The PDK used here is ASAP7 with modified .lib files: the timing, capacitance and power values were changed, while the .lef, .gds and wire RC files are unchanged. All results below are for the modified .lib, and differ from what the original PDK gives.

[config.mk]
export PLATFORM = asap7
export DESIGN_NAME = pc_branch_sequencer_flat
export DESIGN_NICKNAME = d
export VERILOG_FILES = /design/src/rtl/pc_branch_sequencer_if.sv /design/src/rtl/pc_branch_sequencer.sv /design/src/flat_wrapper.sv
export SDC_FILE = /design/constraint.sdc
export NUM_CORES = 1
export LEC_CHECK = 0
export ABC_AREA = 0
export BC_NLDM_LIB_FILES = /design/modified/asap7sc7p5t_AO_RVT_FF_nldm_211120.lib /design/modified/asap7sc7p5t_INVBUF_RVT_FF_nldm_220122.lib /design/modified/asap7sc7p5t_OA_RVT_FF_nldm_211120.lib /design/modified/asap7sc7p5t_SIMPLE_RVT_FF_nldm_211120.lib /design/modified/asap7sc7p5t_SEQ_RVT_FF_nldm_220123.lib
export BUFFER_PORTS_ARGS = -buffer_cell BUFx2_ASAP7_75t_R
export CAP_MARGIN = 5
export CORE_MARGIN = 1
export CORE_UTILIZATION = 25
export CORNER = BC
export CTS_BUF_LIST = BUFx4_ASAP7_75t_R BUFx8_ASAP7_75t_R
export DETAILED_ROUTE_END_ITERATION = 6
export HOLD_SLACK_MARGIN = 5.0
export MAX_ROUTING_LAYER = M5
export RECOVER_POWER = 50
export SLEW_MARGIN = 20
export SYNTH_ARGS = -nofsm -noshare
export SYNTH_HDL_FRONTEND = slang
export SYNTH_SLANG_ARGS = --single-unit
[constraint.sdc]
# times in ps, capacitances in fF
create_clock -name clk -period 160 [get_ports clk]
set_input_delay 24 -clock clk [delete_from_list [all_inputs] [get_ports clk]]
set_output_delay 24 -clock clk [all_outputs]
set_load 2 [all_outputs]
[src/rtl/pc_branch_sequencer_if.sv]
// Fetch/branch bus between the PC sequencer and its decode, imem and compare-unit peers.
// Latency: none, wires only.
// Backpressure: stall and imem_ready travel to the sequencer on this bus.
interface pc_branch_sequencer_if #(
  parameter int ADDR_W = 8,
  parameter int CNT_W  = 16
);
  logic              stall;
  logic              imem_ready;
  logic              halt_req;
  logic              br_valid;
  logic [1:0]        br_kind;
  logic [2:0]        br_mode;
  logic [ADDR_W-1:0] br_imm;
  logic [ADDR_W-1:0] br_reg;
  logic              cmp_flag;
  logic [2:0]        cmp_mode;
  logic [ADDR_W-1:0] pc;
  logic              imem_req;
  logic              flush;
  logic              taken;
  logic              halted;
  logic [CNT_W-1:0]  br_cnt;
  logic [CNT_W-1:0]  taken_cnt;

  // Sequencer side: owns the fetch address and branch statistics.
  modport master (
    input  stall, imem_ready, halt_req, br_valid, br_kind, br_mode, br_imm, br_reg, cmp_flag,
    output cmp_mode, pc, imem_req, flush, taken, halted, br_cnt, taken_cnt
  );

  // Peer side: decode, instruction memory and compare unit.
  modport slave (
    output stall, imem_ready, halt_req, br_valid, br_kind, br_mode, br_imm, br_reg, cmp_flag,
    input  cmp_mode, pc, imem_req, flush, taken, halted, br_cnt, taken_cnt
  );
endinterface

[src/rtl/pc_branch_sequencer.sv]
// Fetch-stage PC sequencer: linear fetch, branch/jump redirect via compare unit, halt, stats.
// Latency: br_valid to redirected fetch is 2 cycles (one RESOLVE bubble per branch).
// Backpressure: stall freezes everything; imem_ready=0 holds pc without a bubble.
module pc_branch_sequencer #(
  parameter int                ADDR_W   = 8,
  parameter logic [ADDR_W-1:0] RESET_PC = '0,
  parameter int                CNT_W    = 16
) (
  input logic                  clk,
  input logic                  rst_n,
  pc_branch_sequencer_if.master bus
);

  typedef enum logic [1:0] {RUN, RESOLVE, HALT} state_t;

  localparam logic [ADDR_W-1:0] PC_ONE  = {{(ADDR_W-1){1'b0}}, 1'b1};
  localparam logic [CNT_W-1:0]  CNT_ONE = {{(CNT_W-1){1'b0}}, 1'b1};
  localparam logic [CNT_W-1:0]  CNT_MAX = '1;

  state_t            state;
  logic [ADDR_W-1:0] pc_q;
  logic [ADDR_W-1:0] tgt_q;
  logic              jump_q;      // kind[1]: unconditional, ignores cmp_flag
  logic [2:0]        cmp_mode_q;
  logic [CNT_W-1:0]  br_cnt_q;
  logic [CNT_W-1:0]  taken_cnt_q;

  logic resolve_now;
  logic take;

  // Resolution only happens in an unstalled RESOLVE cycle; that same cycle flushes the fetch.
  always_comb begin
    resolve_now = (state == RESOLVE) && !bus.stall;
    take        = jump_q | bus.cmp_flag;
  end

  assign bus.imem_req  = (state == RUN) && !bus.stall;
  assign bus.flush     = resolve_now;
  assign bus.taken     = resolve_now && take;
  assign bus.halted    = (state == HALT);
  assign bus.pc        = pc_q;
  assign bus.cmp_mode  = cmp_mode_q;
  assign bus.br_cnt    = br_cnt_q;
  assign bus.taken_cnt = taken_cnt_q;

  // State machine, pc and statistics; reset wins over stall and any pending branch.
  always_ff @(posedge clk) begin
    if (!rst_n) begin
      state       <= RUN;
      pc_q        <= RESET_PC;
      tgt_q       <= '0;
      jump_q      <= 1'b0;
      cmp_mode_q  <= 3'd0;
      br_cnt_q    <= '0;
      taken_cnt_q <= '0;
    end else if (!bus.stall) begin
      case (state)
        RUN: begin
          if (bus.br_valid) begin
            jump_q     <= bus.br_kind[1];
            cmp_mode_q <= bus.br_mode;
            tgt_q      <= bus.br_kind[0] ? bus.br_reg : bus.br_imm;
            state      <= RESOLVE;
          end else if (bus.halt_req) begin
            state <= HALT;
          end else if (bus.imem_ready) begin
            pc_q <= pc_q + PC_ONE;
          end
        end
        RESOLVE: begin
          // Not taken leaves pc alone so the flushed fetch is simply reissued.
          if (take) begin
            pc_q <= tgt_q;
            if (taken_cnt_q != CNT_MAX) taken_cnt_q <= taken_cnt_q + CNT_ONE;
          end
          if (br_cnt_q != CNT_MAX) br_cnt_q <= br_cnt_q + CNT_ONE;
          state <= RUN;
        end
        HALT: begin
          if (!bus.halt_req) state <= RUN;
        end
        default: state <= RUN;
      endcase
    end
  end

endmodule

[src/flat_wrapper.sv]
// flat-port wrapper written by rule: the top's interface ports become plain ports
module pc_branch_sequencer_flat 
#(
  parameter int                ADDR_W   = 8,
  parameter logic [ADDR_W-1:0] RESET_PC = '0,
  parameter int                CNT_W    = 16
)
  (clk, rst_n, bus_stall, bus_imem_ready, bus_halt_req, bus_br_valid, bus_br_kind, bus_br_mode, bus_br_imm, bus_br_reg, bus_cmp_flag, bus_cmp_mode, bus_pc, bus_imem_req, bus_flush, bus_taken, bus_halted, bus_br_cnt, bus_taken_cnt);
  pc_branch_sequencer_if #(.ADDR_W(ADDR_W), .CNT_W(CNT_W)) bus_i ();
  input logic clk;
  input logic rst_n;
  input wire logic [$bits(bus_i.stall)-1:0] bus_stall;
  input wire logic [$bits(bus_i.imem_ready)-1:0] bus_imem_ready;
  input wire logic [$bits(bus_i.halt_req)-1:0] bus_halt_req;
  input wire logic [$bits(bus_i.br_valid)-1:0] bus_br_valid;
  input wire logic [$bits(bus_i.br_kind)-1:0] bus_br_kind;
  input wire logic [$bits(bus_i.br_mode)-1:0] bus_br_mode;
  input wire logic [$bits(bus_i.br_imm)-1:0] bus_br_imm;
  input wire logic [$bits(bus_i.br_reg)-1:0] bus_br_reg;
  input wire logic [$bits(bus_i.cmp_flag)-1:0] bus_cmp_flag;
  output wire logic [$bits(bus_i.cmp_mode)-1:0] bus_cmp_mode;
  output wire logic [$bits(bus_i.pc)-1:0] bus_pc;
  output wire logic [$bits(bus_i.imem_req)-1:0] bus_imem_req;
  output wire logic [$bits(bus_i.flush)-1:0] bus_flush;
  output wire logic [$bits(bus_i.taken)-1:0] bus_taken;
  output wire logic [$bits(bus_i.halted)-1:0] bus_halted;
  output wire logic [$bits(bus_i.br_cnt)-1:0] bus_br_cnt;
  output wire logic [$bits(bus_i.taken_cnt)-1:0] bus_taken_cnt;
  assign bus_i.stall = bus_stall;
  assign bus_i.imem_ready = bus_imem_ready;
  assign bus_i.halt_req = bus_halt_req;
  assign bus_i.br_valid = bus_br_valid;
  assign bus_i.br_kind = bus_br_kind;
  assign bus_i.br_mode = bus_br_mode;
  assign bus_i.br_imm = bus_br_imm;
  assign bus_i.br_reg = bus_br_reg;
  assign bus_i.cmp_flag = bus_cmp_flag;
  assign bus_cmp_mode = bus_i.cmp_mode;
  assign bus_pc = bus_i.pc;
  assign bus_imem_req = bus_i.imem_req;
  assign bus_flush = bus_i.flush;
  assign bus_taken = bus_i.taken;
  assign bus_halted = bus_i.halted;
  assign bus_br_cnt = bus_i.br_cnt;
  assign bus_taken_cnt = bus_i.taken_cnt;
  pc_branch_sequencer #(.ADDR_W(ADDR_W), .RESET_PC(RESET_PC), .CNT_W(CNT_W)) u_core (.clk(clk), .rst_n(rst_n), .bus(bus_i));
endmodule
[asap7_excerpts/config.mk]
# Excerpt of asap7/config.mk
# A value set with ?= is a default, which the design's own settings replace.
export DONT_USE_CELLS          = *x1p*_ASAP7* *xp*_ASAP7*
export DONT_USE_CELLS          += SDF* ICG*
export PLACE_DENSITY ?= 0.60
export MIN_ROUTING_LAYER       ?= M2
export MIN_CLK_ROUTING_LAYER   ?= M4
export MAX_ROUTING_LAYER       ?= M7
[asap7_excerpts/tech.lef]
# Excerpt of asap7/lef/asap7_tech_1x_201209.lef
LAYER M1
  TYPE ROUTING ;
  DIRECTION VERTICAL ;
  PITCH 0.036 ;
  WIDTH 0.018 ;
END M1
LAYER M2
  TYPE ROUTING ;
  DIRECTION HORIZONTAL ;
  WIDTH 0.018 ;
  PITCH 0.045 0.036 ;
END M2
LAYER M3
  TYPE ROUTING ;
  DIRECTION VERTICAL ;
  PITCH 0.036 ;
  WIDTH 0.018 ;
END M3
LAYER M4
  TYPE ROUTING ;
  DIRECTION HORIZONTAL ;
  PITCH 0.048 ;
  WIDTH 0.024 ;
END M4
LAYER M5
  TYPE ROUTING ;
  DIRECTION VERTICAL ;
  PITCH 0.048 ;
  WIDTH 0.024 ;
END M5
LAYER M6
  TYPE ROUTING ;
  DIRECTION HORIZONTAL ;
  PITCH 0.064 ;
  WIDTH 0.032 ;
END M6
LAYER M7
  TYPE ROUTING ;
  DIRECTION VERTICAL ;
  PITCH 0.064 ;
  WIDTH 0.032 ;
  TYPE ROUTING ;
  DIRECTION VERTICAL ;
END M7
# Excerpt of asap7/lef/asap7sc7p5t_28_R_1x_220121a.lef
SITE asap7sc7p5t
  CLASS CORE ;
  SIZE 0.054 BY 0.270 ;
END asap7sc7p5t
[asap7_excerpts/setRC.tcl]
# Excerpt of asap7/setRC.tcl
# kohm/um and fF/um, for estimates until the routed wires are extracted.
set_layer_rc -layer M2 -resistance 4.62311E-02 -capacitance 1.84542E-01
set_layer_rc -layer M3 -resistance 3.63251E-02 -capacitance 1.53955E-01
set_layer_rc -layer M4 -resistance 2.03083E-02 -capacitance 1.89434E-01
set_layer_rc -layer M5 -resistance 1.93005E-02 -capacitance 1.71593E-01
set_layer_rc -layer M6 -resistance 1.18619E-02 -capacitance 1.76146E-01
set_layer_rc -layer M7 -resistance 1.25311E-02 -capacitance 1.47030E-01
set_wire_rc -signal -resistance 3.23151E-02 -capacitance 1.73323E-01
set_wire_rc -clock -resistance 5.13971E-02 -capacitance 1.44549E-01
[asap7_excerpts/modified/cells.lib]
/* modified .lib: these are not the original PDK's values */
/* Excerpt of the modified library that the flow read. Cells: for some kinds of gate, the type with
   the most total area after synthesis (run 1). It also covers part of the worst setup path after
   synthesis (run 1). Some of that path's arcs have their delay table, with only the index points
   near the path's slews and loads. The other tables are samples, cut to their first index points.
   Units and nominal conditions, the same in each file, are given once. Everything else is left out.
   */
/* /design/modified/asap7sc7p5t_AO_RVT_FF_nldm_211120.lib (modified) */
library (asap7sc7p5t_AO_RVT_FF_nldm_211120) {
  delay_model : table_lookup;
  capacitive_load_unit (1,ff);
  leakage_power_unit : "1pW";
  time_unit : "1ps";
  voltage_unit : "1V";
  nom_voltage : 0.77;
  lu_table_template (delay_template_7x7_x1) {
    variable_1 : input_net_transition;
    variable_2 : total_output_net_capacitance;
  }
  cell (AO21x1_ASAP7_75t_R) {
    area : 0.08748;
    leakage_power () {
      value : 72.9934;
    }
    pin (Y) {
      direction : output;
      function : "(A1 * A2) + (B)";
      timing () {
        related_pin : "A1";
        timing_sense : positive_unate;
        timing_type : combinational;
        cell_rise (delay_template_7x7_x1) {
          index_1 ("5, 10, 20");
          index_2 ("0.72, 1.44");
          values ( \
            "9.72135, 11.5147", \
            "10.4135, 12.2098", \
            "11.5596, 13.3888" \
          );
        }
      }
    }
    pin (A1) {
      direction : input;
      capacitance : 0.539407;
    }
    pin (A2) {
      direction : input;
      capacitance : 0.551731;
    }
    pin (B) {
      direction : input;
      capacitance : 0.551983;
    }
  }
}
/* /design/modified/asap7sc7p5t_INVBUF_RVT_FF_nldm_220122.lib (modified) */
library (asap7sc7p5t_INVBUF_RVT_FF_nldm_211120) {
  lu_table_template (delay_template_7x7_x1) {
    variable_1 : input_net_transition;
    variable_2 : total_output_net_capacitance;
  }
  power_lut_template (power_template_7x7_x1) {
    variable_1 : input_transition_time;
    variable_2 : total_output_net_capacitance;
  }
  cell (BUFx2_ASAP7_75t_R) {
    area : 0.0729;
    leakage_power () {
      value : 100.025;
    }
    pin (Y) {
      direction : output;
      function : "A";
    }
    pin (A) {
      direction : input;
      capacitance : 0.467404;
    }
  }
  cell (BUFx6f_ASAP7_75t_R) {
    area : 0.1458;
    pin (Y) {
      direction : output;
      function : "A";
      timing () {
        related_pin : "A";
        timing_sense : positive_unate;
        timing_type : combinational;
        cell_fall (delay_template_7x7_x1) {
          index_1 ("5, 10, 20");
          index_2 ("2.88, 5.76, 11.52");
          values ( \
            "9.67954, 11.0332, 13.308", \
            "11.093, 12.4368, 14.7284", \
            "13.6457, 15.0103, 17.2599" \
          );
        }
      }
    }
    pin (A) {
      direction : input;
      capacitance : 1.07986;
    }
  }
  cell (INVx1_ASAP7_75t_R) {
    area : 0.04374;
    leakage_power () {
      value : 30.0069;
    }
    pin (Y) {
      direction : output;
      function : "!A";
      timing () {
        related_pin : "A";
        timing_sense : negative_unate;
        timing_type : combinational;
        cell_rise (delay_template_7x7_x1) {
          index_1 ("5, 10");
          index_2 ("0.72, 1.44");
          values ( \
            "4.22141, 5.82654", \
            "5.42272, 7.19338" \
          );
        }
      }
      internal_power () {
        related_pin : "A";
        rise_power (power_template_7x7_x1) {
          index_1 ("5, 10");
          index_2 ("0.72, 1.44, 2.88");
          values ( \
            "0.0811793, 0.0836072, 0.0855993", \
            "0.0781617, 0.0796229, 0.0811018" \
          );
        }
      }
    }
    pin (A) {
      direction : input;
      capacitance : 0.615344;
    }
  }
}
/* /design/modified/asap7sc7p5t_OA_RVT_FF_nldm_211120.lib (modified) */
library (asap7sc7p5t_OA_RVT_FF_nldm_211120) {
  lu_table_template (delay_template_7x7_x1) {
    variable_1 : input_net_transition;
    variable_2 : total_output_net_capacitance;
  }
  power_lut_template (power_template_7x7_x1) {
    variable_1 : input_transition_time;
    variable_2 : total_output_net_capacitance;
  }
  cell (OA211x2_ASAP7_75t_R) {
    area : 0.11664;
    leakage_power () {
      value : 96.6856;
    }
    pin (Y) {
      direction : output;
      function : "(A1 * B * C) + (A2 * B * C)";
      timing () {
        related_pin : "A1";
        timing_sense : positive_unate;
        timing_type : combinational;
        cell_rise (delay_template_7x7_x1) {
          index_1 ("5, 10, 20");
          index_2 ("1.44, 2.88, 5.76");
          values ( \
            "15.4872, 17.7948, 21.6061", \
            "16.623, 18.854, 22.6836", \
            "18.8097, 21.0949, 24.9101" \
          );
        }
      }
      internal_power () {
        related_pin : "C";
        when : "(!A1 * A2 * B)";
        rise_power (power_template_7x7_x1) {
          index_1 ("5, 10, 20");
          index_2 ("1.44, 2.88, 5.76");
          values ( \
            "0.22494, 0.23082, 0.239871", \
            "0.222854, 0.228535, 0.237664", \
            "0.220265, 0.225065, 0.227864" \
          );
        }
      }
    }
    pin (A1) {
      direction : input;
      capacitance : 0.600694;
    }
    pin (A2) {
      direction : input;
      capacitance : 0.633165;
    }
    pin (B) {
      direction : input;
      capacitance : 0.485089;
    }
    pin (C) {
      direction : input;
      capacitance : 0.49646;
    }
  }
}
/* /design/modified/asap7sc7p5t_SIMPLE_RVT_FF_nldm_211120.lib (modified) */
library (asap7sc7p5t_SIMPLE_RVT_FF_nldm_250407) {
  lu_table_template (delay_template_7x7) {
    variable_1 : input_net_transition;
    variable_2 : total_output_net_capacitance;
  }
  cell (AND2x4_ASAP7_75t_R) {
    area : 0.1458;
    pin (Y) {
      direction : output;
      function : "(A * B)";
      timing () {
        related_pin : "B";
        timing_sense : positive_unate;
        timing_type : combinational;
        cell_rise (delay_template_7x7) {
          index_1 ("5, 10, 20");
          index_2 ("2.88, 5.76, 11.52");
          values ( \
            "11.8013, 13.898, 17.5232", \
            "13.0253, 15.1187, 18.7438", \
            "15.191, 17.2967, 20.9206" \
          );
        }
      }
    }
    pin (A) {
      direction : input;
      capacitance : 0.902632;
    }
    pin (B) {
      direction : input;
      capacitance : 0.86984;
    }
  }
  cell (AND3x1_ASAP7_75t_R) {
    area : 0.08748;
    cell_leakage_power : 57.3892;
    leakage_power () {
      value : 57.3892;
    }
    pin (Y) {
      direction : output;
      function : "(A * B * C)";
    }
    pin (A) {
      direction : input;
      capacitance : 0.522658;
    }
    pin (B) {
      direction : input;
      capacitance : 0.489958;
    }
    pin (C) {
      direction : input;
      capacitance : 0.516334;
    }
  }
  cell (NAND2x1_ASAP7_75t_R) {
    area : 0.08748;
    cell_leakage_power : 58.4182;
    leakage_power () {
      value : 58.4182;
    }
    pin (Y) {
      direction : output;
      function : "(!A) + (!B)";
      timing () {
        related_pin : "A";
        timing_sense : negative_unate;
        timing_type : combinational;
        cell_rise (delay_template_7x7) {
          index_1 ("5, 10, 20");
          index_2 ("0.72, 1.44");
          values ( \
            "6.66925, 8.39119", \
            "8.07882, 9.81105", \
            "10.5731, 12.6342" \
          );
        }
      }
    }
    pin (A) {
      direction : input;
      capacitance : 0.971082;
    }
    pin (B) {
      direction : input;
      capacitance : 0.972495;
    }
  }
  cell (NOR2x1_ASAP7_75t_R) {
    area : 0.08748;
    cell_leakage_power : 25.6888;
    leakage_power () {
      value : 25.6888;
    }
    pin (Y) {
      direction : output;
      function : "(!A * !B)";
      timing () {
        related_pin : "A";
        timing_sense : negative_unate;
        timing_type : combinational;
        cell_rise (delay_template_7x7) {
          index_1 ("5, 10");
          index_2 ("0.72, 1.44, 2.88");
          values ( \
            "7.20765, 9.21438, 13.1393", \
            "8.5023, 10.5731, 14.5176" \
          );
        }
      }
    }
    pin (A) {
      direction : input;
      capacitance : 0.926024;
    }
    pin (B) {
      direction : input;
      capacitance : 0.938561;
    }
  }
  cell (OR3x1_ASAP7_75t_R) {
    area : 0.08748;
    cell_leakage_power : 43.684;
    leakage_power () {
      value : 43.684;
    }
    pin (Y) {
      direction : output;
      function : "(A) + (B) + (C)";
    }
    pin (A) {
      direction : input;
      capacitance : 0.575252;
    }
    pin (B) {
      direction : input;
      capacitance : 0.539605;
    }
    pin (C) {
      direction : input;
      capacitance : 0.568716;
    }
  }
  cell (OR5x1_ASAP7_75t_R) {
    area : 0.11664;
    pin (Y) {
      direction : output;
      function : "(A) + (B) + (C) + (D) + (E)";
      timing () {
        related_pin : "D";
        timing_sense : positive_unate;
        timing_type : combinational;
        cell_fall (delay_template_7x7) {
          index_1 ("10, 20");
          index_2 ("0.72, 1.44");
          values ( \
            "25.559, 28.1003", \
            "26.8817, 29.4229" \
          );
        }
      }
    }
    pin (A) {
      direction : input;
      capacitance : 0.499259;
    }
    pin (B) {
      direction : input;
      capacitance : 0.459781;
    }
    pin (C) {
      direction : input;
      capacitance : 0.458017;
    }
    pin (D) {
      direction : input;
      capacitance : 0.458374;
    }
    pin (E) {
      direction : input;
      capacitance : 0.494251;
    }
  }
  cell (XNOR2x1_ASAP7_75t_R) {
    area : 0.17496;
    cell_leakage_power : 131.245;
    leakage_power () {
      value : 131.245;
    }
    pin (Y) {
      direction : output;
      function : "(A * B) + (!A * !B)";
      timing () {
        related_pin : "B";
        timing_sense : non_unate;
        timing_type : combinational;
        cell_rise (delay_template_7x7) {
          index_1 ("10, 20");
          index_2 ("0.72, 1.44, 2.88");
          values ( \
            "6.69707, 8.18202, 11.0825", \
            "8.07168, 9.8051, 12.9221" \
          );
        }
      }
    }
    pin (A) {
      direction : input;
      capacitance : 1.71484;
    }
    pin (B) {
      direction : input;
      capacitance : 1.73322;
    }
  }
}
/* /design/modified/asap7sc7p5t_SEQ_RVT_FF_nldm_220123.lib (modified) */
library (asap7sc7p5t_SEQ_RVT_FF_nldm_220123) {
  lu_table_template (delay_template_7x7) {
    variable_1 : input_net_transition;
    variable_2 : total_output_net_capacitance;
  }
  power_lut_template (passive_power_template_7x1) {
    variable_1 : input_transition_time;
  }
  cell (DFFHQNx1_ASAP7_75t_R) {
    area : 0.2916;
    leakage_power () {
      value : 99.4607;
    }
    pin (QN) {
      direction : output;
      function : "IQN";
      timing () {
        related_pin : "CLK";
        timing_sense : non_unate;
        timing_type : rising_edge;
        cell_fall (delay_template_7x7) {
          index_1 ("5, 10");
          index_2 ("0.72, 1.44, 2.88, 5.76");
          values ( \
            "29.3211, 32.568, 37.8246, 45.8872", \
            "30.7089, 33.9586, 39.2165, 47.2781" \
          );
        }
      }
    }
    pin (CLK) {
      direction : input;
      capacitance : 0.490689;
      internal_power () {
        when : "(!D * !QN)";
        fall_power (passive_power_template_7x1) {
          index_1 ("5, 10");
          values ( \
            "0.437963, 0.434428" \
          );
        }
      }
    }
    pin (D) {
      direction : input;
      capacitance : 0.584069;
    }
    ff (IQN,IQNN) {
      clocked_on : "CLK";
      next_state : "!D";
    }
  }
}
# results with the modified .lib
# ---- Use of the excerpt's cells after synthesis (run 1)
# cell count area_um2
set synth_cells_by_type {}
lappend synth_cells_by_type {DFFHQNx1 54 15.746}
lappend synth_cells_by_type {INVx1 52 2.274}
lappend synth_cells_by_type {OA211x2 19 2.216}
lappend synth_cells_by_type {AO21x1 23 2.012}
lappend synth_cells_by_type {OR3x1 22 1.925}
lappend synth_cells_by_type {AND3x1 20 1.750}
lappend synth_cells_by_type {BUFx2 23 1.677}
lappend synth_cells_by_type {NAND2x1 19 1.662}
lappend synth_cells_by_type {NOR2x1 13 1.137}
lappend synth_cells_by_type {OR5x1 8 0.933}
lappend synth_cells_by_type {XNOR2x1 4 0.700}
lappend synth_cells_by_type {AND2x4 1 0.146}
lappend synth_cells_by_type {BUFx6f 1 0.146}
lappend synth_cells_by_type {{other types (21)} 93 10.483}
lappend synth_cells_by_type {total 352 42.807}

# ---- Cell delays on the worst setup path before layout (run 1)
# No wires, ideal clock.
dict set report synth_launch {
  kind {register to register}
  launch_clk_at_ps 0.0
}
# cell arc edges input_slew_ps load_fF arc_delay_ps
set synth_path_arcs {}
lappend synth_path_arcs {DFFHQNx1 {CLK to QN} {rise to fall} 0.0 2.72 35.8}
lappend synth_path_arcs {OR5x1 {B to Y} {fall to fall} 21.8 2.09 29.2}
lappend synth_path_arcs {OR5x1 {D to Y} {fall to fall} 14.9 1.08 27.5}
lappend synth_path_arcs {BUFx6f {A to Y} {fall to fall} 10.6 5.54 12.5}
lappend synth_path_arcs {OR5x1 {E to Y} {fall to fall} 6.8 1.73 28.8}
lappend synth_path_arcs {XNOR2x1 {B to Y} {fall to rise} 13.4 0.87 7.5}
lappend synth_path_arcs {AND2x4 {B to Y} {rise to rise} 11.2 0.58 11.6}
dict set report synth_capture {
  t_arrival_ps 153.0
  required_ps 146.5
  slack_ps -6.4
}

# results with the modified .lib
==> results of run 1 <==
==> routing by layer <==
metal  global-route usage, %  wire (um)  vias to the layer above
M7                         -          0                        -
M6                         -          0                        0
M5                      1.76         35                        0
M4                      1.76         72                       35
M3                      10.2        451                      189
M2                      12.0        413                     1837
M1                         -          -                     1445
==> area by class of cell <==
type	instances	area, um2
fillers	839	113
clock buffers	5	0.510
flip-flops and latches	54	15.7
clock inverters	3	0.452
multi-input cells	218	22.8
well taps	96	2.80
inverters	54	2.42
repair buffers	136	10.9
==> cells in the mapped netlist, types with 2 or more instances <==
cell type,count
DFFHQNx1,54
INVx1,52
AO21x1,23
BUFx2,23
OR3x1,22
AND3x1,20
AND2x2,19
NAND2x1,19
OA211x2,19
NOR2x1,13
OR4x1,13
OAI21x1,12
OR5x1,8
OA21x2,7
AO221x1,6
AO32x1,6
OR2x2,5
OR4x2,5
AOI21x1,4
AOI221x1,4
XNOR2x1,4
BUFx3,2
==> stage by stage <==
stage	worst slack [ps]	setup TNS (ps)
6_report	2.60	0
5_1_grt	-3.00	-5.89
4_1_cts	0.00340	0
3_5_place_dp	0.508	0
3_3_place_gp	2.41	0
2_1_floorplan	1.33	0
==> cell families (layout without fill, tap and decap cells) <==
logic type,Yosys count,in the layout
buf+inv,80,198
flops,54,54
xor+xnor,5,5
simple gates,129,129
compound gates,84,84
==> tightest hold or removal path, stage by stage <==
cell and delay [ps]:
BUFx2 9, AO21x1 10, OA211x2 16
==> timing repair <==
item / CTS / global route
endpoints found under the hold margin: 5 / 0
setup buffers: 7 / 2
pin swaps: 2 / 1
hold buffers: 6 / 0
resized for setup: 4 / 8
endpoints found under the setup margin: 3 / 4
==> report_power, final <==
part	total [mW]	internal, mW	leakage (nW)	switching [mW]
clock	0.220	0.0494	0.599	0.171
combinational	0.112	0.0481	27.0	0.0638
sequential	0.319	0.313	5.86	0.00666
total	0.652	0.410	33.5	0.242
==> worst min-delay path by stage <==
| stage | from | end | slack (ps) | cells after the start |
|---|---|---|---|---|
| 2_1_floorplan | bus_br_mode[0] | u_core.bus.cmp_mode[0] | 32 | 1 |
| 3_3_place_gp | u_core.bus.taken_cnt[15] | u_core.bus.taken_cnt[15] | 37 | 1 |
| 3_5_place_dp | u_core.bus.taken_cnt[15] | u_core.bus.taken_cnt[15] | 37 | 1 |
| 4_1_cts | bus_br_imm[7] | u_core.tgt_q[7] | 9 | 3 |
| 5_1_grt | bus_br_imm[7] | u_core.tgt_q[7] | 6 | 3 |
| 6_report | bus_br_imm[7] | u_core.tgt_q[7] | 9 | 3 |
==> flip-flops by register name, summed over array words and instances, names as in the netlist <==
signal and count:
u_core.bus.cmp_mode 3, u_core.jump_q 1, u_core.bus.br_cnt 16, u_core.bus.pc 8
u_core.state 2, u_core.tgt_q 8, u_core.bus.taken_cnt 16
==> out/qor.txt, run 1 <==
status - completed
XOR/XNOR Fraction of Synth Area - 2.01%
fin util - 33.0%
NumNets Final - 497
simple-gate share of the synthesized area - 28.1%
antenna diode count - 0
Slew @ Worst Pin - 66.9 ps
via/cell ratio - 6.19
Placed Cells - 543
Unique masters post-synth - 34
skew final - 3.03 ps
worst path bufs/invs - 3
Critical Path, Cell by Cell - BUFx6f -> AND3x1 -> BUFx3 -> BUFx2
maximum vdd drop - 0.00367 V
Hold WC Path Type - primary input to flop
r2r endpoint - u_core.bus.taken_cnt[12]
Worst Reg2Reg Path Length in Cells - 8
CP arrival - 133 ps
slowest stage delay, CP - 41 ps
Worst path depth - 4
Most used DFF post-synth - DFFHQNx1
CP Capture Type - output pin
largest cells by area after synthesis - DFFHQNx1, INVx1, OA211x2, AO21x1, OR3x1
Site Rows - 48
most frequent cells in the layout - BUFx2, DFFHQNx1, INVx1, BUFx3, AO21x1
Initial Util - 25.4%
kind of critical path - flop to output pin
post-synthesis average cell area - 0.122 um2
Reg2Reg Setup Slack - 4 ps
largest family of logic cells by synthesized area - simple AND/OR/NAND/NOR gates
worst rel slew slack - 79.1%
Die Area - 228 um2
Worst EP required - 136 ps
top-area cell type share of the netlist area - 36.8%
P&R area growth vs syn - 29.9%
Adder-Cell Fraction of Synth Area - 0%
Core Area - 169 um2
worst-path fanout max - 5
final hold violations - 0
Yosys warnings - 1
H-tree levels - 2
DIE HEIGHT - 15.1 um
total power - 652 uW
Tmin final - 157 ps
complex-gate fraction of the synthesized area - 22.8%
LEAKAGE - 33.5 nW
I/O Buffers - 74
Starting DRT DRC Count - 76
first-pass GRT wire length - 1560 um
CTS tree - done
pin count of the biggest net entering global routing - 49
Post-Route Hold Slack - 9.04 ps
I/O pin cnt - 75
Syn Nets - 380
via count - 3506
WL/cell - 1.72 um
CTS sink cnt - 54
FF+latch count, synth - 54
MaxCap Viol Count - 0
Async S/R FF share, synth - 0%
Tcrit/Tclk final - 98.4%
startpoint types - flop
Post-Layout Cell Count - 566
Routed WL - 972 um
DRC viols - 0
clk buf depth - 2
Root Driver - BUFx4
fmax - 6350 MHz
HPWL Detailed - 760 um
clk slew on worst S/H paths - 20 ps
GPL Wtd Cong - 0.610
cell area after placement - 53.3 um2
Die X - 15.1 um
reg2reg start - u_core.state[1]
worst setup path endpoint - bus_imem_req
Design Area, Final - 55.6 um2
worst setup path startpoint - u_core.state[1]
Mapped Cells - 352
worst skew pair latency - 37 ps
global route overflow - 0
most common cell after layout, fill and taps aside - BUFx2
Num CTS Buffers - 5
ANT nets after route - 0
Initial DRT Pass Iterations - 4
vias in the first global route - 3420
CP max-delay cell - DFFHQNx1
post-synthesis sequential area ratio - 36.8%
Mapped Area - 42.8 um2
RSZ-0062 raised after global routing - yes
Final Max Tran Viols - 0
GRT Total Usage - 6.86%
cell area power density - 11700 nW/um2
post-synth top area cell - DFFHQNx1
fraction of layout cells with a size suffix above 1 - 45.1%
Final Setup Violations - 0
Crit path max-delay family - flip-flops
(Power assumes the default switching activity.)
==> run 2, diff against run 1 <==
Settings changed: BUFFER_PORTS_ARGS -buffer_cell BUFx2_ASAP7_75t_R to -buffer_cell BUFx3_ASAP7_75t_R, CTS_CLUSTER_DIAMETER set to 30.
# results with the modified .lib
==> out/qor.txt, run 2 (synthesized netlist as in run 1, its figures left out) <==
pin count of the biggest net entering global routing - 49 (unchanged)
DRC viols - 0 (unchanged)
startpoint types - flop
cell area after placement - 53.9 um2 (+1.1%)
CP arrival - 185 ps (+52 ps)
Placed Cells - 539 (-0.74%)
Final Setup Violations - 0 (unchanged)
Post-Layout Cell Count - 564 (-0.35%)
clk buf depth - 2 (unchanged)
worst rel slew slack - 78.3% (-0.75 points)
HPWL Detailed - 758 um (-0.32%)
NumNets Final - 495 (-0.40%)
Final Max Tran Viols - 0 (unchanged)
DIE HEIGHT - 15.1 um (unchanged)
Die Area - 228 um2 (unchanged)
cell area power density - 11600 nW/um2 (-1.1%)
most frequent cells in the layout - BUFx3, DFFHQNx1, INVx1, AO21x1, OR3x1
CP max-delay cell - OR5x2
ANT nets after route - 0 (unchanged)
Slew @ Worst Pin - 69.3 ps (+2.40 ps)
reg2reg start - u_core.bus.br_cnt[3]
skew final - 1.84 ps (-1.19 ps)
hold path cells - 3 (unchanged)
first-pass GRT wire length - 1580 um (+1.4%)
Site Rows - 48 (unchanged)
Hold Path Origin - rst_n
CP Capture Type - flop
Initial Util - 25.4% (unchanged)
Initial DRT Pass Iterations - 3 (-1)
slowest stage delay, CP - 37 ps (-4 ps)
CTS tree - done
most common cell after layout, fill and taps aside - BUFx3
via count - 3507 (+0.029%)
Starting DRT DRC Count - 71 (-6.6%)
P&R area growth vs syn - 32.3%
worst-path fanout max - 9 (+4)
Num CTS Buffers - 5 (unchanged)
final hold violations - 0 (unchanged)
MaxCap Viol Count - 0 (unchanged)
Design Area, Final - 56.6 um2 (+1.8%)
Critical Path, Cell by Cell - OR5x1 -> OR5x2 -> OR5x1 -> XNOR2x1 -> AND2x4
setup TNS - 0 ps (unchanged)
vias in the first global route - 3362 (-1.7%)
H-tree levels - 2 (unchanged)
WL/cell - 1.73 um (+0.46%)
Tmin final - 154 ps (-2.92 ps)
Tcrit/Tclk final - 96.5% (-1.8 points)
kind of critical path - flop to flop
GRT Total Usage - 6.99% (+0.14 points)
fraction of layout cells with a size suffix above 1 - 44.4% (-0.66 points)
I/O Buffers - 74 (unchanged)
CTS sink cnt - 54 (unchanged)
crit-path most repeated cell - OR5x1
maximum vdd drop - 0.00374 V (+1.9%)
worst skew pair latency - 36 ps (about the same)
total power - 656 uW (+0.66%)
Core Area - 169 um2 (unchanged)
RSZ-0062 raised after global routing - yes
LEAKAGE - 36.3 nW (+8.6%)
antenna diode count - 0 (unchanged)
Hold EP - u_core.bus.br_cnt[15]
FILL cells - 843 (+0.48%)
Worst EP required - 190 ps (+54 ps)
Routed WL - 973 um (+0.10%)
Root Driver - BUFx4
via/cell ratio - 6.22 (+0.38%)
Reg2Reg Setup Slack - 6 ps (about the same)
status - completed
fmax - 6470 MHz (+1.9%)
GPL Wtd Cong - 0.612 (+0.31%)
global route overflow - 0 (unchanged)
Worst Reg2Reg Path Length in Cells - 5 (-3)
Die X - 15.1 um (unchanged)
Hold WC Path Type - primary input to flop
I/O pin cnt - 75 (unchanged)
r2r endpoint - u_core.bus.br_cnt[14]
clk slew on worst S/H paths - 19 ps (-2 ps)
## run 2: cell types whose count changed in the layout (fill, tap and decap cells not counted), sizes merged
cell  previous run  this run
BUF            141       139
## run 2: how the worst max path moves through the flow
stage,slack [ps],from,to,depth (start not counted)
5_1_grt,-2,u_core.state[1],bus_taken,6
3_3_place_gp,2,u_core.bus.br_cnt[4],u_core.bus.br_cnt[11],5
3_5_place_dp,0.3,u_core.bus.br_cnt[3],u_core.bus.br_cnt[14],5
2_1_floorplan,1,u_core.bus.br_cnt[0],u_core.bus.br_cnt[14],6
4_1_cts,0.02,u_core.state[1],bus_imem_req,4
6_report,6,u_core.bus.br_cnt[3],u_core.bus.br_cnt[14],5
## run 2: critical path: cells and delay by family (launching register included)
kind	cells	cell delay (ps)
simple gates	4	104
flops	1	35
xor+xnor	1	8
## run 2: power breakdown
part           switching (mW)  internal [mW]
sequential            0.00683          0.313
clock                   0.172         0.0494
combinational          0.0635         0.0514
total                   0.242          0.414
## run 2: metal layers
layer	GRT usage, %	wire, um
M6	-	0
M2	11.9	405
M3	10.4	455
M7	-	0
M5	2.01	35
M4	1.91	76
## run 2: final cells by class
class                   instances  area [um2]  area share (%)
multi-input cells             218        22.8            40.4
clock buffers                   5       0.510           0.901
repair buffers                134        11.9            20.9
clock inverters                 3       0.452           0.798
inverters                      54        2.41            4.25
well taps                      96        2.80            4.94
flip-flops and latches         54        15.7            27.8
## run 2: metrics by stage
| stage | setup WS [ps] | utilization (%) | hold WS, ps |
|---|---|---|---|
| 6_report | 5.52 | 33.6 | 8.36 |
| 5_1_grt | -2.22 | 33.6 | 6.37 |
| 4_1_cts | 0.0243 | 33.2 | 7.52 |
| 3_5_place_dp | 0.256 | 32.0 | 37.4 |
| 3_3_place_gp | 2.22 | 32.0 | 37.3 |
| 2_1_floorplan | 1.33 | - | 31.7 |
## run 2: repair_timing
| item | 4_1_cts | 5_1_grt |
|---|---|---|
| setup buffers | 5 | 7 |
| endpoints found under the hold margin | 5 | 0 |
| endpoints found under the setup margin | 2 | 7 |
| hold buffers | 7 | 0 |
| pin swaps | 1 | 3 |
| resized for setup | 5 | 4 |
==> run 3, diff against run 2 <==
Settings changed: PLACE_DENSITY_LB_ADDON set to 0.25, SETUP_SLACK_MARGIN set to 50.0, SKIP_LAST_GASP set to 1.
# results with the modified .lib
==> out/qor.txt, run 3 (synthesized netlist as in run 1, its figures left out) <==
status - completed
Design Area, Final - 69.8 um2 (+23%)
fraction of layout cells with a size suffix above 1 - 62.2% (+18 points)
RSZ-0062 raised after global routing - yes
slowest stage delay, CP - 42 ps (+5 ps)
cell area after placement - 54.8 um2 (+1.7%)
DIE HEIGHT - 15.1 um (unchanged)
Tmin final - 159 ps (+4.82 ps)
Die Area - 228 um2 (unchanged)
FILL cells - 880 (+4.4%)
Post-Route Hold Slack - 8.05 ps (-0.312 ps)
Reg2Reg Setup Slack - 5 ps (about the same)
vias in the first global route - 3896 (+16%)
Site Rows - 48 (unchanged)
via/cell ratio - 5.90 (-5.0%)
worst skew pair latency - 38 ps (about the same)
FF/Latch Area - 15.8 um2 (about the same)
Num CTS Buffers - 5 (unchanged)
Final Max Tran Viols - 0 (unchanged)
Critical Path, Cell by Cell - INVx4 -> OR3x1 -> BUFx6f -> INVx6 -> NAND2x2 -> INVx2 -> BUFx3
ANT nets after route - 0 (unchanged)
Starting DRT DRC Count - 62 (-13%)
CTS sink cnt - 54 (unchanged)
CTS tree - done
final hold violations - 0 (unchanged)
setup TNS - 0 ps (unchanged)
clk buf depth - 2 (unchanged)
Core Area - 169 um2 (unchanged)
skew final - 3.68 ps (+1.84 ps)
M4 WL - 57 um (-25%)
Initial Util - 25.4% (unchanged)
antenna diode count - 0 (unchanged)
multi-input logic area - 24.1 um2 (+5.4%)
P&R area growth vs syn - 63.1%
M3 routed WL - 559 um (+23%)
Die X - 15.1 um (unchanged)
startpoint types - flop
Hold WC Path Type - primary input to flop
Root Driver - BUFx4
Worst EP required - 136 ps (-54 ps)
cell area power density - 9930 nW/um2 (-14%)
DRT M2 WL - 455 um (+12%)
worst-path fanout max - 2 (-7)
CP Capture Type - output pin
first-pass GRT wire length - 1810 um (+14%)
most frequent cells in the layout - BUFx3, BUFx6f, DFFHQNx1, BUFx2, INVx2
HPWL Detailed - 752 um (-0.74%)
via count - 3909 (+11%)
Routed WL - 1110 um (+14%)
kind of critical path - flop to output pin
I/O pin cnt - 75 (unchanged)
Initial DRT Pass Iterations - 4 (+1)
clk slew on worst S/H paths - 18 ps (about the same)
CP arrival - 135 ps (-50 ps)
I/O Buffers - 74 (unchanged)
CP max-delay cell - DFFHQNx1
worst rel slew slack - 85.1% (+6.7 points)
global route overflow - 0 (unchanged)
LEAKAGE - 57.6 nW (+59%)
NumNets Final - 593 (+20%)
worst path bufs/invs - 5 (+5)
GPL Wtd Cong - 0.597 (-2.4%)
total power - 693 uW (+5.7%)
maximum vdd drop - 0.00432 V (+16%)
DRC viols - 0 (unchanged)
most common cell after layout, fill and taps aside - BUFx3
H-tree levels - 2 (unchanged)
fmax - 6280 MHz (-3.0%)
pin count of the biggest net entering global routing - 42 (-14%)
Slew @ Worst Pin - 47.8 ps (-21.5 ps)
Crit path max-delay family - flip-flops
Final Setup Violations - 0 (unchanged)
GRT Total Usage - 7.98% (+0.98 points)
Tcrit/Tclk final - 99.6% (+3.0 points)
WL/cell - 1.68 um (-2.5%)
MaxCap Viol Count - 0 (unchanged)
==> run 3: changes by cell type in the layout (fill, tap and decap cells not counted), moves of 7 or more <==
cell,previous run,this run
INVx2,2,25
BUFx3,120,133
INVx1,52,18
BUFx2,9,38
NAND2x2,1,8
NAND2x1,18,11
INVx3,2,9
BUFx6f,4,59
==> run 3: where the power goes <==
part,switching (mW),internal [mW]
Sequential,0.00782,0.313
Combinational,0.0769,0.0746
Clock,0.166,0.0555
Total,0.250,0.443
==> run 3: per-layer routing <==
layer,part of all wire (%),vias up,global-route usage [%]
M1,-,1642,-
M2,41,2074,13.3
M3,50,154,12.7
M4,5.1,39,1.34
M5,3.8,0,2.41
M6,0,0,-
M7,0,-,-
==> run 3: timing repair <==
action                                  in CTS  in global routing
endpoints found under the setup margin     100                100
resized for setup                          102                 25
gates cloned                                 2                  0
endpoints found under the hold margin       12                  0
hold buffers                                 8                  0
pin swaps                                   22                 20
setup buffers                               74                 28
==> run 3: layout make-up <==
type                       instances  area share, %
multi-input combinational        219           34.5
timing repair buffer             231           33.3
inverter                          54           4.51
sequential                        54           22.6
clock buffer                       6          0.877
tap                               96           4.01
clock inverter                     2          0.230
==> run 3: final timing paths <==
path	end	start	cells after the start
worst min-delay path	u_core.bus.br_cnt[8]	rst_n	3
worst min register to register	u_core.bus.taken_cnt[7]	u_core.bus.taken_cnt[7]	1
worst max-delay path	bus_taken	u_core.state[1]	7
worst max register to register	u_core.bus.pc[1]	u_core.state[1]	10
==> run 3: tightest hold or removal path: cells and delay by family <==
family / cells / cell delay (ps)
buffers and inverters: 2 / 21
and+or+nand+nor: 1 / 10
==> run 3: per-stage QoR <==
step / setup slack (ps) / std cells / utilization, %
2_1_floorplan: 1.40 / 352 / -
3_3_place_gp: 2.85 / 542 / 32.5
3_5_place_dp: 1.79 / 542 / 32.5
4_1_cts: -0.440 / 634 / 39.5
5_1_grt: -4.92 / 662 / 41.4
6_report: 0.701 / 662 / 41.4
